==> src/rtl/mips_alu_unit.sv <==
// Execute-stage ALU: opcode/funct decode to a 4-bit operation, 32-bit result.
// Out is combinational; Out_r is its registered copy for the EX/MEM boundary.
module mips_alu_unit (
    input  logic        Clock,
    input  logic        Reset_n,
    input  logic [5:0]  opcode,
    input  logic [5:0]  funct,
    input  logic [31:0] A,
    input  logic [31:0] B,
    output logic [3:0]  ALUop,
    output logic [31:0] Out,
    output logic [31:0] Out_r
);

    localparam logic [3:0] OP_ADD  = 4'd0;
    localparam logic [3:0] OP_SUB  = 4'd1;
    localparam logic [3:0] OP_SLT  = 4'd2;
    localparam logic [3:0] OP_SLTU = 4'd3;
    localparam logic [3:0] OP_AND  = 4'd4;
    localparam logic [3:0] OP_OR   = 4'd5;
    localparam logic [3:0] OP_XOR  = 4'd6;
    localparam logic [3:0] OP_NOR  = 4'd7;
    localparam logic [3:0] OP_SLL  = 4'd8;
    localparam logic [3:0] OP_SRL  = 4'd9;
    localparam logic [3:0] OP_SRA  = 4'd10;
    localparam logic [3:0] OP_LUI  = 4'd11;
    localparam logic [3:0] OP_INV  = 4'd15;

    localparam logic [5:0] R_TYPE = 6'b000000;

    logic [3:0] r_op;
    logic [4:0] shamt;
    logic signed [31:0] b_s;

    // Variable and fixed shifts share an op: shamt always comes from A.
    always_comb begin
        r_op = OP_INV;
        unique case (funct)
            6'b000000, 6'b000100: r_op = OP_SLL;
            6'b000010, 6'b000110: r_op = OP_SRL;
            6'b000011, 6'b000111: r_op = OP_SRA;
            6'b100000, 6'b100001: r_op = OP_ADD;
            6'b100010, 6'b100011: r_op = OP_SUB;
            6'b100100:            r_op = OP_AND;
            6'b100101:            r_op = OP_OR;
            6'b100110:            r_op = OP_XOR;
            6'b100111:            r_op = OP_NOR;
            6'b101010:            r_op = OP_SLT;
            6'b101011:            r_op = OP_SLTU;
            default:              r_op = OP_INV;
        endcase
    end

    always_comb begin
        ALUop = OP_INV;
        unique case (opcode)
            R_TYPE:               ALUop = r_op;
            6'b100000, 6'b100001,
            6'b100011, 6'b100100,
            6'b100101, 6'b101000,
            6'b101001, 6'b101011,
            6'b001001, 6'b001000: ALUop = OP_ADD;
            6'b001010:            ALUop = OP_SLT;
            6'b001011:            ALUop = OP_SLTU;
            6'b001100:            ALUop = OP_AND;
            6'b001101:            ALUop = OP_OR;
            6'b001110:            ALUop = OP_XOR;
            6'b001111:            ALUop = OP_LUI;
            6'b000100, 6'b000101: ALUop = OP_SUB;
            default:              ALUop = OP_INV;
        endcase
    end

    assign shamt = A[4:0];
    assign b_s   = B;

    always_comb begin
        Out = 32'h0000_0000;
        unique case (ALUop)
            OP_ADD:  Out = A + B;
            OP_SUB:  Out = A - B;
            OP_SLT:  Out = {31'b0, $signed(A) < $signed(B)};
            OP_SLTU: Out = {31'b0, A < B};
            OP_AND:  Out = A & B;
            OP_OR:   Out = A | B;
            OP_XOR:  Out = A ^ B;
            OP_NOR:  Out = ~(A | B);
            OP_SLL:  Out = B << shamt;
            OP_SRL:  Out = B >> shamt;
            OP_SRA:  Out = b_s >>> shamt;
            OP_LUI:  Out = {B[15:0], 16'h0000};
            default: Out = 32'h0000_0000;
        endcase
    end

    always_ff @(posedge Clock or negedge Reset_n) begin
        if (!Reset_n) begin
            Out_r <= 32'h0000_0000;
        end else begin
            Out_r <= Out;
        end
    end

endmodule

==> config.mk <==
export PLATFORM = ihp-sg13g2
export DESIGN_NAME = mips_alu_unit
export DESIGN_NICKNAME = d
export VERILOG_FILES = /design/src/rtl/mips_alu_unit.sv
export SDC_FILE = /design/constraint.sdc
export NUM_CORES = 1
export LEC_CHECK = 0
export BUFFER_PORTS_ARGS = -buffer_cell sg13g2_buf_2
export CELL_PAD_IN_SITES_DETAIL_PLACEMENT = 1
export CELL_PAD_IN_SITES_GLOBAL_PLACEMENT = 1
export CORE_MARGIN = 20
export CORE_UTILIZATION = 30
export CTS_CLUSTER_DIAMETER = 80
export DETAILED_ROUTE_END_ITERATION = 12
export PLACE_DENSITY_LB_ADDON = 0.1
export SLEW_MARGIN = 20
export SYNTH_ARGS = -nofsm -noshare
export SYNTH_HDL_FRONTEND = slang
export SYNTH_SLANG_ARGS = --single-unit
==> constraint.sdc <==
create_clock -name Clock -period 1.7 [get_ports Clock]
set_input_delay 0 -clock Clock [delete_from_list [all_inputs] [get_ports Clock]]
set_output_delay 0 -clock Clock [all_outputs]
set_load 0.02 [all_outputs]
==> ihp-sg13g2_excerpts/config.mk <==
# Excerpt of ihp-sg13g2/config.mk
# The design's config.mk overrides what is set with ?=.
export DONT_USE_CELLS += \
sg13g2_lgcp_1 \
sg13g2_sighold \
sg13g2_slgcp_1 \
sg13g2_dfrbp_2
export IO_PLACER_V ?= Metal2
export IO_PLACER_H ?= Metal3
export CORE_MARGIN ?= 17.5
export PLACE_DENSITY ?= 0.65
export MIN_ROUTING_LAYER    ?= Metal2
export MAX_ROUTING_LAYER    ?= Metal5
==> ihp-sg13g2_excerpts/tech.lef <==
# Excerpt of ihp-sg13g2/lef/sg13g2_tech.lef
LAYER Metal1
  TYPE ROUTING ;
  DIRECTION HORIZONTAL ;
  PITCH 0.42 ;
  WIDTH 0.16 ;
END Metal1
LAYER Metal2
  TYPE ROUTING ;
  DIRECTION VERTICAL ;
  PITCH 0.48 ;
  WIDTH 0.20 ;
END Metal2
LAYER Metal3
  TYPE ROUTING ;
  DIRECTION HORIZONTAL ;
  PITCH 0.42 ;
  WIDTH 0.20 ;
END Metal3
LAYER Metal4
  TYPE ROUTING ;
  DIRECTION VERTICAL ;
  PITCH 0.48 ;
  WIDTH 0.20 ;
END Metal4
LAYER Metal5
  TYPE ROUTING ;
  DIRECTION HORIZONTAL ;
  PITCH 0.42 ;
  WIDTH 0.20 ;
END Metal5
# Excerpt of ihp-sg13g2/lef/sg13g2_stdcell.lef
SITE CoreSite
  CLASS CORE ;
  SIZE 0.48 BY 3.78 ;
END CoreSite
==> ihp-sg13g2_excerpts/setRC.tcl <==
# Excerpt of ihp-sg13g2/setRC.tcl
# kohm/um and pF/um, for estimates until the routed wires are extracted.
set_layer_rc -layer Metal2 -resistance 2.53519E-03 -capacitance 1.69121E-04
set_layer_rc -layer Metal3 -resistance 1.54329E-03 -capacitance 1.82832E-04
set_layer_rc -layer Metal4 -resistance 6.31424E-04 -capacitance 1.66454E-04
set_layer_rc -layer Metal5 -resistance 6.84051E-04 -capacitance 8.57431E-05
set_wire_rc -signal -resistance 2.07259E-03 -capacitance 1.73072E-04
set_wire_rc -clock -resistance 2.48603E-03 -capacitance 1.44812E-04
==> ihp-sg13g2_excerpts/cells.lib <==
/* Parts of the Liberty data used for synthesis and timing (excerpt, values as in the source).
   Cells: for some kinds of gate, the type with the most total area after synthesis (run 1). It also
   covers part of the worst setup path after synthesis (run 1). Delay tables are given for some arcs
   of that path. The other tables are samples, cut to their first index points. Everything else is
   left out. */
/* ihp-sg13g2/lib/sg13g2_stdcell_typ_1p20V_25C.lib */
library (sg13g2_stdcell_typ_1p20V_25C) {
  delay_model : table_lookup;
  capacitive_load_unit (1,pf);
  leakage_power_unit : "1pW";
  time_unit : "1ns";
  voltage_unit : "1V";
  input_threshold_pct_fall : 50;
  input_threshold_pct_rise : 50;
  nom_temperature : 25;
  nom_voltage : 1.2;
  output_threshold_pct_fall : 50;
  output_threshold_pct_rise : 50;
  slew_lower_threshold_pct_fall : 20;
  slew_lower_threshold_pct_rise : 20;
  slew_upper_threshold_pct_fall : 80;
  slew_upper_threshold_pct_rise : 80;
  operating_conditions (sg13g2_stdcell_typ_1p20V_25C) {
    process : 1;
    temperature : 25;
    voltage : 1.2;
  }
  power_lut_template (POWER_7x7ds1) {
    variable_1 : input_transition_time;
    variable_2 : total_output_net_capacitance;
  }
  lu_table_template (TIMING_DELAY_7x7ds1) {
    variable_1 : input_net_transition;
    variable_2 : total_output_net_capacitance;
  }
  cell (sg13g2_buf_2) {
    area : 9.072;
    pin (X) {
      direction : "output";
      function : "A";
      timing () {
        related_pin : "A";
        timing_sense : positive_unate;
        timing_type : combinational;
        cell_rise (TIMING_DELAY_7x7ds1) {
          index_1 ("0.0186, 0.0966, 0.174, 0.3294, 0.6408, 1.263, 2.5074");
          index_2 ("0.001, 0.0468, 0.078, 0.1296, 0.216, 0.36, 0.6");
          values ( \
            "0.0560683, 0.126202, 0.169967, 0.241918, 0.362315, 0.562233, 0.895548", \
            "0.0935084, 0.164723, 0.20844, 0.280341, 0.400506, 0.601202, 0.934418", \
            "0.117733, 0.190429, 0.234213, 0.306203, 0.42641, 0.626761, 0.960431", \
            "0.152792, 0.229717, 0.272788, 0.344359, 0.46425, 0.664215, 0.997503", \
            "0.200937, 0.287749, 0.330368, 0.401223, 0.520785, 0.719891, 1.05289", \
            "0.26609, 0.368462, 0.411913, 0.48229, 0.601108, 0.800279, 1.13212", \
            "0.354724, 0.48041, 0.528316, 0.600564, 0.719995, 0.917843, 1.24889" \
          );
        }
      }
    }
    pin (A) {
      direction : "input";
      capacitance : 0.00261926;
    }
  }
  cell (sg13g2_mux2_1) {
    area : 18.144;
    cell_leakage_power : 246.339;
    pin (X) {
      direction : "output";
      function : "(!S*A0)+(S*A1)";
      internal_power () {
        related_pin : "S";
        rise_power (POWER_7x7ds1) {
          index_1 ("0.0186, 0.0966, 0.174");
          index_2 ("0.001, 0.0234");
          values ( \
            "0.00907677, 0.00945737", \
            "0.00898543, 0.00934673", \
            "0.00895423, 0.00924473" \
          );
        }
      }
    }
    pin (A0) {
      direction : "input";
      capacitance : 0.00278055;
    }
    pin (A1) {
      direction : "input";
      capacitance : 0.00288461;
    }
    pin (S) {
      direction : "input";
      capacitance : 0.00505031;
    }
  }
  cell (sg13g2_nand2b_2) {
    area : 14.5152;
    pin (Y) {
      direction : "output";
      function : "!(!A_N*B)";
      timing () {
        related_pin : "A_N";
        timing_sense : positive_unate;
        timing_type : combinational;
        cell_rise (TIMING_DELAY_7x7ds1) {
          index_1 ("0.0186, 0.0966, 0.174, 0.3294, 0.6408, 1.263, 2.5074");
          index_2 ("0.001, 0.0468, 0.078, 0.1296, 0.216, 0.36, 0.6");
          values ( \
            "0.0679004, 0.13623, 0.179769, 0.251552, 0.371601, 0.570745, 0.902864", \
            "0.107314, 0.176272, 0.219833, 0.291523, 0.411156, 0.610886, 0.943022", \
            "0.133942, 0.204032, 0.247426, 0.319054, 0.438709, 0.63826, 0.970171", \
            "0.172589, 0.24539, 0.288625, 0.359612, 0.479198, 0.677945, 1.0105", \
            "0.227716, 0.306691, 0.349367, 0.420226, 0.53914, 0.737793, 1.06937", \
            "0.300297, 0.393859, 0.437776, 0.508459, 0.626295, 0.824276, 1.15468", \
            "0.395982, 0.512954, 0.56183, 0.633135, 0.750151, 0.946037, 1.2761" \
          );
        }
      }
    }
    pin (A_N) {
      direction : "input";
      capacitance : 0.00219968;
    }
    pin (B) {
      direction : "input";
      capacitance : 0.00561566;
    }
  }
  cell (sg13g2_nor2_1) {
    area : 7.2576;
    cell_leakage_power : 82.9235;
    pin (Y) {
      direction : "output";
      function : "!(A+B)";
    }
    pin (A) {
      direction : "input";
      capacitance : 0.00304068;
    }
    pin (B) {
      direction : "input";
      capacitance : 0.00291906;
    }
  }
  cell (sg13g2_o21ai_1) {
    area : 9.072;
    cell_leakage_power : 126.64;
    pin (Y) {
      direction : "output";
      function : "!((A1+A2)*B1)";
    }
    pin (A1) {
      direction : "input";
      capacitance : 0.00337155;
    }
    pin (A2) {
      direction : "input";
      capacitance : 0.0033406;
    }
    pin (B1) {
      direction : "input";
      capacitance : 0.00320963;
    }
  }
}
Use of the excerpt's cells after synthesis (run 1)
Cells by type
  mux2_1: count 110, total area 1995.8 µm²
  o21ai_1: count 198, total area 1796.3 µm²
  nor2_1: count 225, total area 1633.0 µm²
  buf_2: count 60, total area 544.3 µm²
  nand2b_2: count 1, total area 14.5 µm²
  types not in the excerpt (34): count 1102, total area 12015.8 µm²
  all cells: count 1696, total area 17999.7 µm²

Cell delays on the worst setup path before layout (run 1)
Ideal clock, no wire load.
Start of the path
  kind: input-to-reg
  input arrival: 0.0000 ns
Arc by arc
  buf_16: timing arc A->X, edge in and out fall->fall, input slew 0.0000 ns, load capacitance 0.0222 pF, arc delay 0.0580 ns, output arrival 0.0580 ns
  a21o_1: timing arc A2->X, edge in and out fall->fall, input slew 0.0195 ns, load capacitance 0.0029 pF, arc delay 0.1065 ns, output arrival 0.1645 ns
  a221oi_1: timing arc B1->Y, edge in and out fall->rise, input slew 0.0274 ns, load capacitance 0.0027 pF, arc delay 0.1134 ns, output arrival 0.2779 ns
  buf_2: timing arc A->X, edge in and out rise->rise, input slew 0.1041 ns, load capacitance 0.0116 pF, arc delay 0.1124 ns, output arrival 0.3903 ns
  nand2b_2: timing arc A_N->Y, edge in and out rise->rise, input slew 0.0389 ns, load capacitance 0.0062 pF, arc delay 0.0859 ns, output arrival 0.4762 ns
  a221oi_1: timing arc B2->Y, edge in and out rise->fall, input slew 0.0314 ns, load capacitance 0.0058 pF, arc delay 0.0754 ns, output arrival 0.5516 ns
  a221oi_1: timing arc A2->Y, edge in and out fall->rise, input slew 0.0837 ns, load capacitance 0.0027 pF, arc delay 0.1588 ns, output arrival 0.7104 ns
  buf_2: timing arc A->X, edge in and out rise->rise, input slew 0.1041 ns, load capacitance 0.0124 pF, arc delay 0.1135 ns, output arrival 0.8240 ns
  o21ai_1: timing arc A1->Y, edge in and out rise->fall, input slew 0.0402 ns, load capacitance 0.0032 pF, arc delay 0.0632 ns, output arrival 0.8871 ns
  o21ai_1: timing arc A2->Y, edge in and out fall->rise, input slew 0.0494 ns, load capacitance 0.0039 pF, arc delay 0.0906 ns, output arrival 0.9777 ns
  buf_4: timing arc A->X, edge in and out rise->rise, input slew 0.0796 ns, load capacitance 0.0217 pF, arc delay 0.1206 ns, output arrival 1.0983 ns
  a221oi_1: timing arc A1->Y, edge in and out rise->fall, input slew 0.0410 ns, load capacitance 0.0058 pF, arc delay 0.0836 ns, output arrival 1.1819 ns
  nor3_2: timing arc A->Y, edge in and out fall->rise, input slew 0.0834 ns, load capacitance 0.0162 pF, arc delay 0.1592 ns, output arrival 1.3411 ns
  nand3b_1: timing arc A_N->Y, edge in and out rise->rise, input slew 0.1403 ns, load capacitance 0.0027 pF, arc delay 0.1053 ns, output arrival 1.4464 ns
  a21o_1: timing arc A1->X, edge in and out rise->rise, input slew 0.0499 ns, load capacitance 0.0029 pF, arc delay 0.1012 ns, output arrival 1.5476 ns
  nand4_1: timing arc A->Y, edge in and out rise->fall, input slew 0.0286 ns, load capacitance 0.0214 pF, arc delay 0.2247 ns, output arrival 1.7722 ns
End of the path
  data arrival time: 1.7722 ns
  required time: 1.4939 ns
  path slack: -0.2784 ns

==> metrics.txt, run 1 <==
status=finished with violations; failing checks=setup timing; pin count of the biggest net entering global routing=9; total CTS buffers=9; final period utilization=127%; PortBufs=145; Synth Flop Type=dfrbpq_1; count of final hold-check violations=0; PD cells=179 mW/mm2; Diodes inserted=0; Syn. warnings=1; DP HPWL=66900 um; CTS Buffer Depth=2; Root Buffer=buf_8; commonest non-fill, non-tap cells in the layout=buf_1, buf_2, nor2_1; Die Wd=285 um; area taken by multi-input logic gates=~0.014 mm2; Post-route DRC=0; Tmin final=around 2.2 ns; CP Capture Type=output port; RSZ-0062 raised after global routing=yes; commonest non-fill, non-tap cell in the layout=buf_1; clk sinks=32; Antenna Violating Nets Remaining=0; largest registers=Out_r (32); tap cell count=0; Rows=64; Rel. slew slack=86.4%; clk slew on worst S/H paths=0.03 ns; register area=0.00157 mm2; # IOs=between 100 and 150; dpl ws=-0.598 ns; Seq/Total Area, Yosys=8.71%; Arrival @ worst endpoint=2.16 ns; Setup CP Type=in -> out; first-pass GRT wire length=114000 um; WP data required=1.70 ns; starting density of the core=30.4%; final setup violation count=64; via count=between 10000 and 15000; crit path launch type=input port; Iter 0 DRT Violations=971; TritonCTS clock tree=built; first-pass detailed-route iteration total=5; synth unique cells=39; GPL Wtd Cong=0.564; GRT Util Overall=12.5%; Post-Route WL=just under 80000 um; achievable frequency=462 MHz; vias in the first global route=14974; Core Region=about 0.06 mm2; Pleak=2.02 uW; Die ar.=0.0812 mm2; Pins Over Slew Limit=0; H-tree depth=3; Max Cap Viol=0; Min Hold Slack=between 0.1 and 0.15 ns; fraction of layout cells with a size suffix above 1=18.3%; syn avg cell area=10.6 um2; setup ws final=-0.464 ns; Post-Synthesis Cells=about 1700; fillers=4806; Die Height=285 um; Top reg by flops=Out_r; Worst Tran Pin Value=0.342 ns; GRT overflow=0; syn_nets=about 1800; max reg flops=32; VDD IR max=between 2 and 3 mV; # nets final=between 2000 and 2500; max-fanout violation count=0; synthesized area=0.0180 mm2; Avg Vias per Cell=~6.2; Tightest Hold Check Type=in -> async; Routed wire per std cell=between 30 and 40 um; CP max FO=4; register bit total from synthesis=32; initial antenna violation count=0; Area Growth Syn to Fin=39.9%
## cell families after synthesis
group           after synthesis  synth area share [%]
simple gates                749                  35.1
compound gates              486                  27.4
buf+inv                     269                  13.3
mux                         114                  11.8
xor+xnor                     46                  3.71
flops                        32                  8.71
## report_power, final
part / switching, uW / internal [uW]
Sequential: 15.4 / 1120
Clock: 298 / 388
Combinational: 1500 / 1190
## metal layers
layer | GRT usage [%] | routed length (um) | vias to the layer above
Metal4 | 0.389 | 4030 | 4
Metal3 | 19.2 | 33800 | 475
Metal2 | 31.7 | 41100 | 7139
Metal1 | - | - | 7292
Metal5 | 0 | 62 | -
## Yosys cell counts (4+ instances only)
cell | instances | share of area, %
nor2_1 | 225 | 9.1
o21ai_1 | 198 | 10
nand2_1 | 182 | 7.3
a21oi_1 | 132 | 6.7
buf_1 | 115 | 4.6
mux2_1 | 110 | 11
a22oi_1 | 74 | 4.5
nand3_1 | 65 | 3.3
buf_2 | 60 | 3.0
nor2b_1 | 57 | 2.9
inv_1 | 50 | 1.5
a221oi_1 | 43 | 3.5
and2_1 | 42 | 2.1
nor3_1 | 41 | 2.1
a21o_1 | 35 | 2.5
nand2b_1 | 33 | 1.7
buf_4 | 32 | 2.6
dfrbpq_1 | 32 | 8.7
or2_1 | 31 | 1.6
xnor2_1 | 30 | 2.4
nand4_1 | 18 | 1.1
xor2_1 | 16 | 1.3
and3_1 | 13 | 0.92
buf_8 | 9 | 1.2
nand3b_1 | 9 | 0.64
or4_1 | 7 | 0.56
nor4_1 | 5 | 0.30
a21oi_2 | 4 | 0.32
nor2_2 | 4 | 0.24
nor3_2 | 4 | 0.36
## worst max-delay path, stage by stage
cell	delay, ns
buf_16	0.06
a21o_1	0.11
a221oi_1	0.21
nand2b_2	0.16
a221oi_1	0.08
buf_2	0.15
a221oi_1	0.21
buf_1	0.14
buf_8	0.08
a21oi_2	0.03
nor3_2	0.19
nand2_1	0.09
a221oi_1	0.14
a21oi_1	0.07
xor2_1	0.12
o21ai_1	0.17
buf_2	0.15
## path summary, 6_finish.rpt
path	start	to	slack, ns	cells past startpoint
max	B[0]	Out[19]	-0.46	17
min	Reset_n	Out_r[9]	0.13	1
max in group asynchronous	Reset_n	Out_r[16]	1.27	2
min in group Clock	A[29]	Out_r[29]	0.18	4
## metrics by stage
stage	utilization [%]	instances	setup TNS, ns	total power [uW]	area, um2
after floorplan	-	1696	-1.32	2610	18300
after global placement	38.8	2288	-23.78	3540	23000
after detailed placement	38.8	2288	-27.99	3590	23000
after CTS	41.2	2368	-15.78	4430	24400
after global routing	42.5	2399	-27.54	4810	25200
final	42.5	2399	-17.51	4520	25200
## layout make-up
| cell class | count | area share (%) |
|---|---|---|
| Clock buffer | 9 | 0.843 |
| Sequential cell | 32 | 6.22 |
| Multi-Input combinational cell | 1395 | 57.0 |
| Inverter | 52 | 1.18 |
| Timing Repair Buffer | 911 | 34.8 |
## repair_timing
action | in CTS | in global routing
setup buffers | 79 | 46
resized for setup | 100 | 88
hold buffers | 0 | 0
pin swaps | 79 | 86
endpoints found under the setup margin | 64 | 64
endpoints found under the hold margin | 0 | 0
(Power assumes the default switching activity.)
==> run 2, diff against run 1 <==
--- a/config.mk
+++ b/config.mk
@@ -13,6 +13,7 @@
 export CTS_CLUSTER_DIAMETER = 80
 export DETAILED_ROUTE_END_ITERATION = 12
 export PLACE_DENSITY_LB_ADDON = 0.1
+export SKIP_LAST_GASP = 1
 export SLEW_MARGIN = 20
 export SYNTH_ARGS = -nofsm -noshare
 export SYNTH_HDL_FRONTEND = slang
==> run 2 against run 1 <==
  * The flow still finishes with violations (setup timing)
  * Clock power is essentially flat
  * Worst setup slack improved by 0.029 ns
  * Global-route usage about the same
  * Sequential power about the same
  * Design area increased by 0.30%
  * Core utilization increased by 0.13 points
  * Non-clock buffer count up 5
  * Combinational power barely moved
  * Power down 0.19%
  * Critical endpoint is now Out[11]
  * Largest power group unchanged
==> metrics.txt, run 2 (synthesis results as in run 1) <==
total CTS buffers=9; failing checks=setup timing; GRT overflow=0; H-tree depth=3; area taken by multi-input logic gates=0.0144 mm2; CP Capture Type=output port; VDD IR max=between 2 and 3 mV; CP delay by family, top=simple AND/OR/NAND/NOR gates; pin count of the biggest net entering global routing=9; Min Hold Slack=0.127 ns; Metal4 usage=0.240%; cell repeated most along the worst path=a22oi_1; Post-Route WL=78800 um; PD cells=178 mW/mm2; Avg Vias per Cell=between 6 and 7; commonest non-fill, non-tap cell in the layout=buf_1; placed insts=around 2300; WP data required=around 1.7 ns; Setup CP Type=in -> out; RSZ-0062 raised after global routing=yes; fillers=4796; setup_tns=-17.43 ns; Cell Count, Final, Fillers Out=2404; via count=14948; GR peak layer=Metal2; Die Wd=285 um; CP max FO=5; clk slew on worst S/H paths=0.03 ns; Diodes inserted=0; Routed wire per std cell=32.8 um; Area Growth Syn to Fin=40.4%; Buf+Inv Stages, Crit Path=6; crit path launch type=input port; # IOs=146; starting density of the core=between 30% and 40%; register area=roughly 0.0016 mm2; Post-route DRC=0; status=finished with violations; final setup violation count=64; Pins Over Slew Limit=0; Die Height=285 um; cts hold-fix bufs=0; crit-path max cell delay=0.25 ns; GRT Metal2 Usage=31.8%; vias in the first global route=14966; largest registers=Out_r (32); final period utilization=126%; Tmin final=2.13 ns; Antenna Violating Nets Remaining=0; Core Region=roughly 0.06 mm2; Rows=64; commonest non-fill, non-tap cells in the layout=buf_1, buf_2, nor2_1; GPL Wtd Cong=0.564; tap cell count=0; clk sinks=32; max reg flops=32; count of final hold-check violations=0; Pleak=a little over 2 uW; first-pass detailed-route iteration total=5; Die ar.=0.0812 mm2; Arrival @ worst endpoint=roughly 2.1 ns; fraction of layout cells with a size suffix above 1=18.4%; setup ws final=-0.435 ns; TritonCTS clock tree=built; GRT Util Overall=between 10% and 20%; first-pass GRT wire length=113000 um; CTS Buffer Depth=2; DP HPWL=66900 um; GRT Metal3 Usage=19.2%; worst-path cell chain=buf_4, and3_1, or4_1, a22oi_1, and2_2, buf_4, inv_4, nor3_2, buf_2, and2_2, a22oi_1, or2_1, buf_1, a22oi_1, nor2_1, o21ai_1, buf_2; achievable frequency=approximately 470 MHz; Tightest Hold Check Type=in -> async; max-fanout violation count=0; Top reg by flops=Out_r; Rel. slew slack=~87%; Max Cap Viol=0; Root Buffer=buf_8; # nets final=around 2500; initial antenna violation count=0; Crit-path slowest cell=a22oi_1; Worst Tran Pin Value=about 0.33 ns; PortBufs=approximately 150; Iter 0 DRT Violations=1053; final core utilization=approximately 43%; Tot Pwr=4510 uW
-- run 2: cell count changes in the layout (fill, tap and decap cells not counted), sizes merged --
| cell | before | now |
|---|---|---|
| buf | 920 | 925 |
-- run 2: metrics by stage --
step	worst slack, ns	cell area (um2)
2_1_floorplan	-0.259	18300
3_3_place_gp	-0.548	23000
3_5_place_dp	-0.598	23000
4_1_cts	-0.512	24300
5_1_grt	-0.686	25300
6_report	-0.435	25300
-- run 2: what timing repair did --
action / CTS / global route
resized for setup: 90 / 102
setup buffers: 79 / 55
setup endpoints to repair: 64 / 64
pin swaps: 79 / 88
-- run 2: final timing paths --
| path | from | to | cells after the start |
|---|---|---|---|
| min in group Clock | A[29] | Out_r[29] | 4 |
| max in group asynchronous | Reset_n | Out_r[16] | 2 |
| worst max-delay path | funct[2] | Out[11] | 17 |
| worst min-delay path | Reset_n | Out_r[9] | 1 |
-- run 2: metal layers --
metal | routed length [um] | share of wire (%)
Metal2 | 40700 | 52
Metal3 | 33500 | 43
Metal4 | 4410 | 5.6
Metal5 | 177 | 0.22
-- run 2: area by class of cell --
type	count	share of cell area (%)
multi-input cells	1395	56.9
repair buffers	916	34.8
clock buffers	9	0.840
flip-flops and latches	32	6.20
inverters	52	1.18
-- run 2: power by group --
group	internal, uW	switching [uW]	total, uW
logic	1190	1500	2690
clock network	388	297	686
registers	1120	15.8	1130
total	2700	1810	4510
